--- config.mk ---
export PLATFORM = ihp-sg13g2
export DESIGN_NAME = vend_ctrl_param
export DESIGN_NICKNAME = d
export VERILOG_FILES = /design/src/rtl/vend_ctrl_param.sv
export SDC_FILE = /design/constraint.sdc
export NUM_CORES = 1
export LEC_CHECK = 0
export ABC_AREA = 1
export BUFFER_PORTS_ARGS = -buffer_cell sg13g2_buf_2
export CAP_MARGIN = 40
export CORE_UTILIZATION = 28
export DETAILED_ROUTE_END_ITERATION = 8
export HOLD_SLACK_MARGIN = 0.06
export MAX_ROUTING_LAYER = Metal4
export PLACE_DENSITY = 0.46
export SLEW_MARGIN = 20
export SYNTH_ARGS = -nofsm -noshare
export SYNTH_HDL_FRONTEND = slang
export SYNTH_SLANG_ARGS = --single-unit
--- constraint.sdc ---
create_clock -name clk -period 1.5 [get_ports clk]
set_input_delay 0.225 -clock clk [delete_from_list [all_inputs] [get_ports clk]]
set_output_delay 0.225 -clock clk [all_outputs]
set_load 0.03 [all_outputs]
--- src/rtl/vend_ctrl_param.sv ---
// Parametrised vending controller: three coin denominations, a credit register,
// vend handshake and change pulse stream. Optional stock counter: VEND_STOCK_EN.
// Ports: clk, rst (async, active-high); coin_valid/coin_sel, cancel, vend_ack,
//   chg_ack in; credit, coin_accept, coin_reject, vend_req, chg_req, busy out;
//   with VEND_STOCK_EN also restock in, sold_out out.
module vend_ctrl_param #(
  parameter int CREDIT_W   = 6,
  parameter int PRICE      = 15,
  parameter int COIN_A_VAL = 5,
  parameter int COIN_B_VAL = 10,
  parameter int COIN_C_VAL = 25,
  parameter int CHG_UNIT   = 5
`ifdef VEND_STOCK_EN
  ,
  parameter int STOCK_W    = 4,
  parameter int STOCK_INIT = 10
`endif
) (
  input  logic                clk,
  input  logic                rst,
  input  logic                coin_valid,
  input  logic [1:0]          coin_sel,
  input  logic                cancel,
  input  logic                vend_ack,
  input  logic                chg_ack,
`ifdef VEND_STOCK_EN
  input  logic                restock,
  output logic                sold_out,
`endif
  output logic [CREDIT_W-1:0] credit,
  output logic                coin_accept,
  output logic                coin_reject,
  output logic                vend_req,
  output logic                chg_req,
  output logic                busy
);

  localparam int CW = CREDIT_W + 1;
  localparam logic [CW-1:0] MAX_C   = CW'((1 << CREDIT_W) - 1);
  localparam logic [CW-1:0] PRICE_W = CW'(PRICE);
  localparam logic [CW-1:0] CHG_C   = CW'(CHG_UNIT);
  localparam logic [CW-1:0] VAL_A   = CW'(COIN_A_VAL);
  localparam logic [CW-1:0] VAL_B   = CW'(COIN_B_VAL);
  localparam logic [CW-1:0] VAL_C   = CW'(COIN_C_VAL);
  localparam logic [CREDIT_W-1:0] PRICE_C = CREDIT_W'(PRICE);

  typedef enum logic [1:0] {
    IDLE, COLLECT, VEND, CHANGE
  } state_t;

  state_t state, state_nxt;
  logic [CREDIT_W-1:0] credit_nxt;
  logic [CW-1:0] coin_val, sum;
  logic acc_nxt, rej_nxt, vend_done;
  logic coin_bad, sold_block;

  always_comb begin
    coin_val = '0;
    unique case (coin_sel)
      2'b00:   coin_val = VAL_A;
      2'b01:   coin_val = VAL_B;
      2'b10:   coin_val = VAL_C;
      default: coin_val = '0;
    endcase
  end

  // one extra bit so an overflowing sum is caught rather than wrapped
  assign sum = {1'b0, credit} + coin_val;
  assign coin_bad = (coin_sel == 2'b11) || (sum > MAX_C) || sold_block;

  always_comb begin
    state_nxt  = state;
    credit_nxt = credit;
    acc_nxt    = 1'b0;
    rej_nxt    = 1'b0;
    vend_done  = 1'b0;
    unique case (state)
      IDLE, COLLECT: begin
        if (cancel && state == COLLECT) begin
          state_nxt = CHANGE;
          rej_nxt   = coin_valid;
        end else if (coin_valid) begin
          if (coin_bad) begin
            rej_nxt = 1'b1;
          end else begin
            acc_nxt    = 1'b1;
            credit_nxt = sum[CREDIT_W-1:0];
            state_nxt  = (sum >= PRICE_W) ? VEND : COLLECT;
          end
        end
      end
      VEND: begin
        rej_nxt = coin_valid;
        if (vend_ack) begin
          vend_done  = 1'b1;
          credit_nxt = credit - PRICE_C;
          state_nxt  = (credit_nxt != '0) ? CHANGE : IDLE;
        end
      end
      CHANGE: begin
        rej_nxt = coin_valid;
        if (credit == '0) begin
          state_nxt = IDLE;
        end else if (chg_ack) begin
          if ({1'b0, credit} <= CHG_C) begin
            credit_nxt = '0;
            state_nxt  = IDLE;
          end else begin
            credit_nxt = credit - CHG_C[CREDIT_W-1:0];
          end
        end
      end
      default: state_nxt = IDLE;
    endcase
  end

  always_ff @(posedge clk or posedge rst) begin
    if (rst) begin
      state       <= IDLE;
      credit      <= '0;
      coin_accept <= 1'b0;
      coin_reject <= 1'b0;
      vend_req    <= 1'b0;
      chg_req     <= 1'b0;
      busy        <= 1'b0;
    end else begin
      state       <= state_nxt;
      credit      <= credit_nxt;
      coin_accept <= acc_nxt;
      coin_reject <= rej_nxt;
      vend_req    <= (state_nxt == VEND);
      chg_req     <= (state_nxt == CHANGE) && (credit_nxt != '0);
      busy        <= (state_nxt == VEND) || (state_nxt == CHANGE);
    end
  end

`ifdef VEND_STOCK_EN
  localparam logic [STOCK_W-1:0] STOCK_C = STOCK_W'(STOCK_INIT);

  logic [STOCK_W-1:0] stock, stock_nxt;

  // restock beats a same-cycle vend decrement
  always_comb begin
    stock_nxt = stock;
    if (restock)
      stock_nxt = STOCK_C;
    else if (vend_done && stock != '0)
      stock_nxt = stock - 1'b1;
  end

  always_ff @(posedge clk or posedge rst) begin
    if (rst) begin
      stock    <= STOCK_C;
      sold_out <= (STOCK_C == '0);
    end else begin
      stock    <= stock_nxt;
      sold_out <= (stock_nxt == '0);
    end
  end

  assign sold_block = sold_out;
`else
  assign sold_block = 1'b0;
`endif

endmodule

Word-level counts from Yosys, hierarchy flattened
Index checks and enable logic that the tools add are counted.
- add/subtract/negate cells: 3
- reductions and logical operators: 11
- eq/ne operators: 8
- bitwise operators: 0
- mux-type cells: 27
- multiply operators: 0
- shift operators: 0
- divide/modulo/power cells: 0
- order comparisons: 3
- operators with widths (kind ; number):
    two-way mux 6 bit ; 7
    two-way mux 2 bit ; 9
    one-hot mux 6 bit (3 select lines) ; 1
    one-hot mux 5 bit (3 select lines) ; 1
    equality test 2 bit (second input constant) ; 6
    nonzero test 6 bit ; 2
    adder 6 x 7 -> 7 bit ; 1
    greater-or-equal comparator 7 x 4 -> 1 bit (second input constant) ; 1
    > comparator 7 x 6 -> 1 bit (second input constant) ; 1
    two-way mux 1 bit ; 7
    <= comparator 6 x 3 -> 1 bit (second input constant) ; 1
    logical NOT 6 bit ; 1
    one-hot mux 2 bit (3 select lines) ; 1
    subtractor 6 x 3 -> 6 bit (second input constant) ; 1
    subtractor 6 x 4 -> 6 bit (second input constant) ; 1
    equality test 2 x 1 -> 1 bit (second input constant) ; 2
    logical NOT 2 bit ; 2
    OR reduction 2 bit ; 2
    logical AND 1 bit ; 2
    logical OR 1 bit ; 2
    one-hot mux 1 bit (2 select lines) ; 1
- memories kept: 0
- ROM bits: 0
- RAM bits: 0
- bits in latches: 0
- bits of input ports: 8
- bits in registers: 13
- logic and storage cells: 59

Logic depth before layout (Yosys ltp)
Gate-level depths: netlist (run 1).
- word-level depth: 11
- depth in mapped cells: 18
- gate-level depth less buffers: 18

Worst setup path after synthesis (run 1)
OpenSTA, ideal clock, no wires.
- kind: register to register
- start: register credit[2]
- end: register chg_req
- data required time: 1.382 ns
- arrival time: 1.338 ns
- path slack: 0.045 ns
- path buffers: 0
- cell stages (with the launch flop): 17
- setup time: 0.118 ns
- period minus slack after synthesis: 1.455 ns
- path through: dfrbpq_1 inv_2 xnor2_1 nand2_2 nand2_2 nand2_2 nand2_2 nand2_2 nand2_2 nand2_2 nand3_1 nand2_1 nand3_1 nand2_2 nor2_1 nor2b_2 nor2b_2
- longest elaborated chain between the ends: 9
- elaborated cells between the ends (all ways): 30
- classes of those cells: add/sub: 3; order compare: 3; eq/ne: 1; mux: 18; reduce/logical: 5
- ends and longest elaborated chain (item ; line ; RTL):
    start, declared ; 30 ; output logic [CREDIT_W-1:0] credit,
    start signal, assigned ; 128 ; credit <= credit_nxt;
    adder 6 x 7 -> 7 bit ; 68 ; assign sum = {1'b0, credit} + coin_val;
    > comparator 7 x 6 -> 1 bit ; 69 ; assign coin_bad = (coin_sel == 2'b11) || (sum > MAX_C) || sold_block;
    logical OR 1 bit ; 69 ;
    two-way mux 6 bit ; 83 ; if (coin_bad) begin
    two-way mux 6 bit ; 82 ; end else if (coin_valid) begin
    two-way mux 6 bit ; 79 ; if (cancel && state == COLLECT) begin
    one-hot mux 6 bit (3 select lines) (*) ; 77 ; unique case (state)
    via credit_nxt[2] ; 52 ; logic [CREDIT_W-1:0] credit_nxt;
    nonzero test 6 bit (*) ; 132 ; chg_req <= (state_nxt == CHANGE) && (credit_nxt != '0);
    logical AND 1 bit (*) ; 132 ;
    end signal, assigned ; 132 ;
    end, declared ; 34 ; output logic chg_req,
Mark *: on every way through the listed nets, which the timed path passes. The rest lies on a longest branch.

Final worst setup path (run 1)
Same ends and word-level chain as after synthesis.

==> results.toml, run 1 <==
[die]
coreArea_sq_um = 6440
initial_utilization = 0.289
taps = 0
die-area_sq_um = 13600
fp.dieW_um = 117
die_y_um = 117
row_count = 21
ios = 19

[detailed_routing]
drc = 0
via_per_inst = 5.61
totalWireLength_um = 4060
wl_metal2_um = 2410
drt-pass1-iter-count = 4
metal4WireLength_um = 104
antenna_left = 0
wl_per_cell_um = 20.2
first_iter_violations = 83
vias = 1127
wl_metal3_um = 1550

[logic_synthesis]
ys_warn_count = 1
netlist_instances = 149
syn-mean-instance-area_sq_um = 12.5
ys_ff_latch = 12
ys_seq_area_frac = 0.316
syn_nets = 157
synth.distinct_cells = 24
netlist_area_sq_um = 1860

[job]
maxCapViolCount = 0

[place]
io_buffers = 18
place.gp.congestion = 0.563
dp.final_hpwl_um = 3450
dpl_cell_area_sq_um = 2190

[setup_path]
regToRegSetupSlack_ns = 0.1
arrival_ns = 1.45
cp.required_ns = 1.55
regToRegEndpoint = "chg_req"
endpoint_kind = "register"
crit_fanout = 5
r2r-start = "credit[2]"
critPathKind = "register to register"
r2r_cells = 18
cp-start-kind = "register"

[clock_network]
cts_tree = "built"
cts.sinks = 12
ctsLongestPathBuffers = 2
clockRootBuffer = "buf_4"
cts_made_buffers = 3
clk_pin_slew_ns = 0.04
htreeDepth = 1
clk_latency_ns = 0.17
ctsHoldBuffers = 0

[finish]
drive_above_1_share = 0.264
design_area_sq_um = 2330
final_nets = 211
syn_to_final_growth_pct = 24.8
n_antenna_cell = 0

[grt]
antenna_found_initial = 0
grt_first_pass_wirelength_um = 6730
gr-total-overflow = 0
grt_pass1_vias = 1094
grtUsageTotal = 0.0602
grt_max_degree = 9

[timing]
relSlewSlack = 0.885
maxSlewViolCount = 0
maxClockFrequency_ghz = 0.714
fin_crit_ns = 1.40
tightest_slew_ns = 0.289
fin_crit_sh = 0.934
fanout_violations = 0
hold_slack_ns = 0.231
clock_skew_ns = 0.00300
setup_viol = 0
rsz0062_at_grt = "true"
hold_viol = 0

[worst_hold_path]
holdCritPathClass = "input pin to register"
worstHoldStart = "coin_valid"
hold-path-endpoint = "coin_reject"
hold_depth = 2

[run_status]
outcome = "finished clean"

[power_and_ir_drop]
p_leak_nw = 263
total_power_w = 0.00226
power.density_nw_per_um2 = 971
irDropWorstVdd_mv = 5.16
[cells in the mapped netlist (all sizes together)]
master / count / area share
nand2: 30 / 0.14
inv: 18 / 0.058
nor2: 17 / 0.074
a21oi: 14 / 0.071
nand3: 13 / 0.063
dfrbpq: 12 / 0.32
xnor2: 9 / 0.070
nor2b: 6 / 0.033
nand2b: 5 / 0.024
nand4: 5 / 0.029
o21ai: 5 / 0.024
nor3: 4 / 0.023
a22oi: 3 / 0.017
xor2: 3 / 0.023
a21o: 2 / 0.014
and2: 2 / 0.0097
nand3b: 1 / 0.0068
[cell usage in the layout, fill, tap and decap left out, types with 6 or more instances in the layout]
cell type / synthesis / layout
xnor2_1: 9 / 9
nand2_2: 13 / 14
nand2_1: 17 / 16
a21oi_1: 13 / 13
nor2_2: 4 / 6
nand3_1: 13 / 13
nor2_1: 13 / 11
inv_1: 14 / 14
buf_2: 0 / 18
dfrbpq_1: 12 / 9
buf_1: 0 / 30
[sequential cells by signal, indices dropped and copies added (netlist names)]
register     flops
coin_reject      1
vend_req         1
chg_req          1
state            2
credit           6
coin_accept      1
[where the power goes]
group          total, W  switching [W]  internal, W
Clock          0.000135      0.0000613    0.0000735
Sequential     0.000736      0.0000840     0.000651
Combinational   0.00139       0.000819     0.000568
Total           0.00226       0.000965      0.00129
[cell type report]
| type | count | area (sq um) |
|---|---|---|
| Clock buffer | 3 | 43.5 |
| Fill cell | 451 | 4110 |
| Inverter | 18 | 116 |
| Multi-Input combinational cell | 119 | 1180 |
| Sequential cell | 12 | 593 |
| Timing Repair Buffer | 49 | 396 |
[metrics by stage]
step                      setup TNS [ns]  setup slack, ns  cells   util
after CTS                              0           0.0196    193  0.347
after detailed placement          -0.112          -0.0784    190  0.341
after global routing             -0.0451          -0.0451    201  0.361
after floorplan                        0           0.0448    149      -
after global placement           -0.0522          -0.0373    190  0.341
final                                  0           0.0996    201  0.361
[worst max path at each step]
stage | start | end | slack (ns)
final | credit[2] | chg_req | 0.1
after global routing | credit[2] | chg_req | -0.05
after CTS | credit[0] | chg_req | 0.02
after detailed placement | coin_sel[0] | chg_req | -0.08
after global placement | coin_sel[0] | chg_req | -0.04
after floorplan | credit[2] | chg_req | 0.04
[metal layers]
layer   share of wire  track usage
Metal4          0.026            0
Metal2           0.59        0.125
Metal3           0.38       0.0573
Metal5              0            -
[kinds of logic (layout without fill, tap and decap cells)]
logic type,Yosys count,after routing,share of synthesized area
compound gates,24,24,0.127
xor+xnor,12,12,0.0935
buf+inv,18,70,0.0584
flops,12,12,0.316
simple gates,83,83,0.406
[critical path, cell delays in order, from the launching register on]
cell      delay, ns
dfrbpq_2       0.21
inv_4          0.03
xnor2_1        0.11
nand2_2        0.04
nand2_2        0.05
nand2_2        0.03
nand2_2        0.06
nand2_2        0.04
nand2_2        0.07
nand2_2        0.05
nand3_1        0.16
buf_1          0.11
nand2_1        0.03
nand3_1        0.09
nand2_2        0.05
nor2_2         0.04
nand2_2        0.04
nor2b_2        0.03
nor2b_2        0.05
[timing repair]
action / in CTS / in global routing
setup endpoints to repair: 0 / 3
setup buffers: 0 / 8
gates resized for setup: 0 / 10
Power figures use the tool's default switching activity.
==> run 2, diff against run 1 <==
CTS_CLUSTER_DIAMETER = 120   (was not set)
GPL_TIMING_DRIVEN = 0   (was not set)
SLEW_MARGIN = 5   (was 20)
==> run 2 against run 1 <==
Net effect: global-route usage fell by 0.20 points; final area down 3.0%; worst setup slack worse by 0.029 ns; combinational power shrank 5%; via count is 1.3% lower; clock power is essentially flat; non-clock buffer count fell by 10.
==> results.toml, run 2 (same netlist as run 1, synthesis figures left out) <==
[run_status]
outcome = "finished clean"

[grt]
grt_first_pass_wirelength_um = 6550
grtUsageTotal = 0.0583
gr-total-overflow = 0
antenna_found_initial = 0
grt_pass1_vias = 1052
grt_max_degree = 9

[place]
dp.final_hpwl_um = 3170
io_buffers = 18
dpl_cell_area_sq_um = 2040
place.gp.congestion = 0.563

[die]
die_y_um = 117
coreArea_sq_um = 6440
fp.dieW_um = 117
ios = 19
initial_utilization = 0.289
die-area_sq_um = 13600
taps = 0
row_count = 21

[timing]
setup_viol = 0
fin_crit_ns = 1.43
tightest_slew_ns = 0.259
relSlewSlack = 0.897
clock_skew_ns = 0.00128
setup_tns_ns = 0
hold_slack_ns = 0.229
rsz0062_at_grt = "true"
fanout_violations = 0
maxClockFrequency_ghz = 0.700
maxSlewViolCount = 0
fin_crit_sh = 0.953
hold_viol = 0

[setup_path]
arrival_ns = 1.48
cp.required_ns = 1.55
critPathKind = "register to register"
crit_fanout = 5
endpoint_kind = "register"
cp-start-kind = "register"

[finish]
final_nets = 201
largest_reg_flops = 6
final_util = 0.351
largestRegisters = "credit x6, state x2"
top_register = "credit"
final_common_cell = "buf_1"
fillers = 447
final_cell_mix = "buf_1 (20), buf_2 (19), nand2_1 (17)"
design_area_sq_um = 2260
n_antenna_cell = 0
syn_to_final_growth_pct = 21.1
drive_above_1_share = 0.283

[clock_network]
ctsLongestPathBuffers = 2
clk_pin_slew_ns = 0.04
clk_latency_ns = 0.17
clockRootBuffer = "buf_4"
htreeDepth = 1
cts.sinks = 12
cts_tree = "built"
cts_made_buffers = 3

[detailed_routing]
first_iter_violations = 53
metal4WireLength_um = 91
drt-pass1-iter-count = 4
vias = 1112
antenna_left = 0
via_per_inst = 5.82
drc = 0
wl_per_cell_um = 21.3
wl_metal2_um = 2380
wl_metal3_um = 1600
totalWireLength_um = 4070

[job]
maxCapViolCount = 0

[power_and_ir_drop]
p_leak_nw = 269
power.density_nw_per_um2 = 978
irDropWorstVdd_mv = 4.47

[worst_hold_path]
holdCritPathClass = "input pin to register"
[run 2: area by class of cell]
type / instances / area [sq um] / share of cell area
timing repair buffer: 39 / 318 / 0.141
sequential: 12 / 593 / 0.263
inverter: 18 / 116 / 0.0514
multi-input combinational: 119 / 1190 / 0.526
clock buffer: 3 / 43.5 / 0.0193
[run 2: power breakdown]
part | switching (W) | internal, W
combinational | 0.000790 | 0.000527
clock | 0.0000599 | 0.0000734
sequential | 0.000105 | 0.000652
[run 2: worst max-delay path, stage by stage, from the launching register on]
cell	delay, ns
dfrbpq_2	0.21
inv_4	0.03
xnor2_1	0.12
nand2_2	0.05
nand2_2	0.05
nand2_2	0.04
nand2_2	0.06
nand2_2	0.04
nand2_2	0.07
nand2_2	0.06
nand3_1	0.18
nand2_1	0.08
nand3_1	0.11
nand2_2	0.06
nor2_2	0.03
nor2b_2	0.08
nor2b_2	0.04
[run 2: per-stage QoR]
step,total power (W),cells,worst slack (ns)
2_1_floorplan,0.00163,149,0.0448
3_5_place_dp,0.00194,169,-0.138
4_1_cts,0.00210,173,0.00259
3_3_place_gp,0.00194,167,-0.138
5_1_grt,0.00240,191,-0.0892
6_report,0.00221,191,0.0707
[run 2: final timing paths]
kind                       slack (ns)  startpoint  cells past startpoint     endpoint
max                              0.07   credit[2]                     16      chg_req
min                              0.23  coin_valid                      2  coin_reject
max in group asynchronous        0.94         rst                      3    credit[0]
min reg2reg                      0.41    state[1]                      1     state[0]
max reg2reg                      0.07   credit[2]                     16      chg_req
min in group asynchronous        0.41         rst                      3  coin_reject
[run 2: repair_timing]
item                                    CTS  global route
endpoints found under the hold margin     0             0
hold buffers                              0             0
endpoints found under the setup margin    2             2
setup buffers                             1            18
gates resized for setup                   4             5
pin swaps                                 2             7
[run 2: metal layers]
metal	global-route usage	share of wire
Metal5	-	0
Metal2	0.115	0.58
Metal4	0	0.022
Metal3	0.0591	0.39
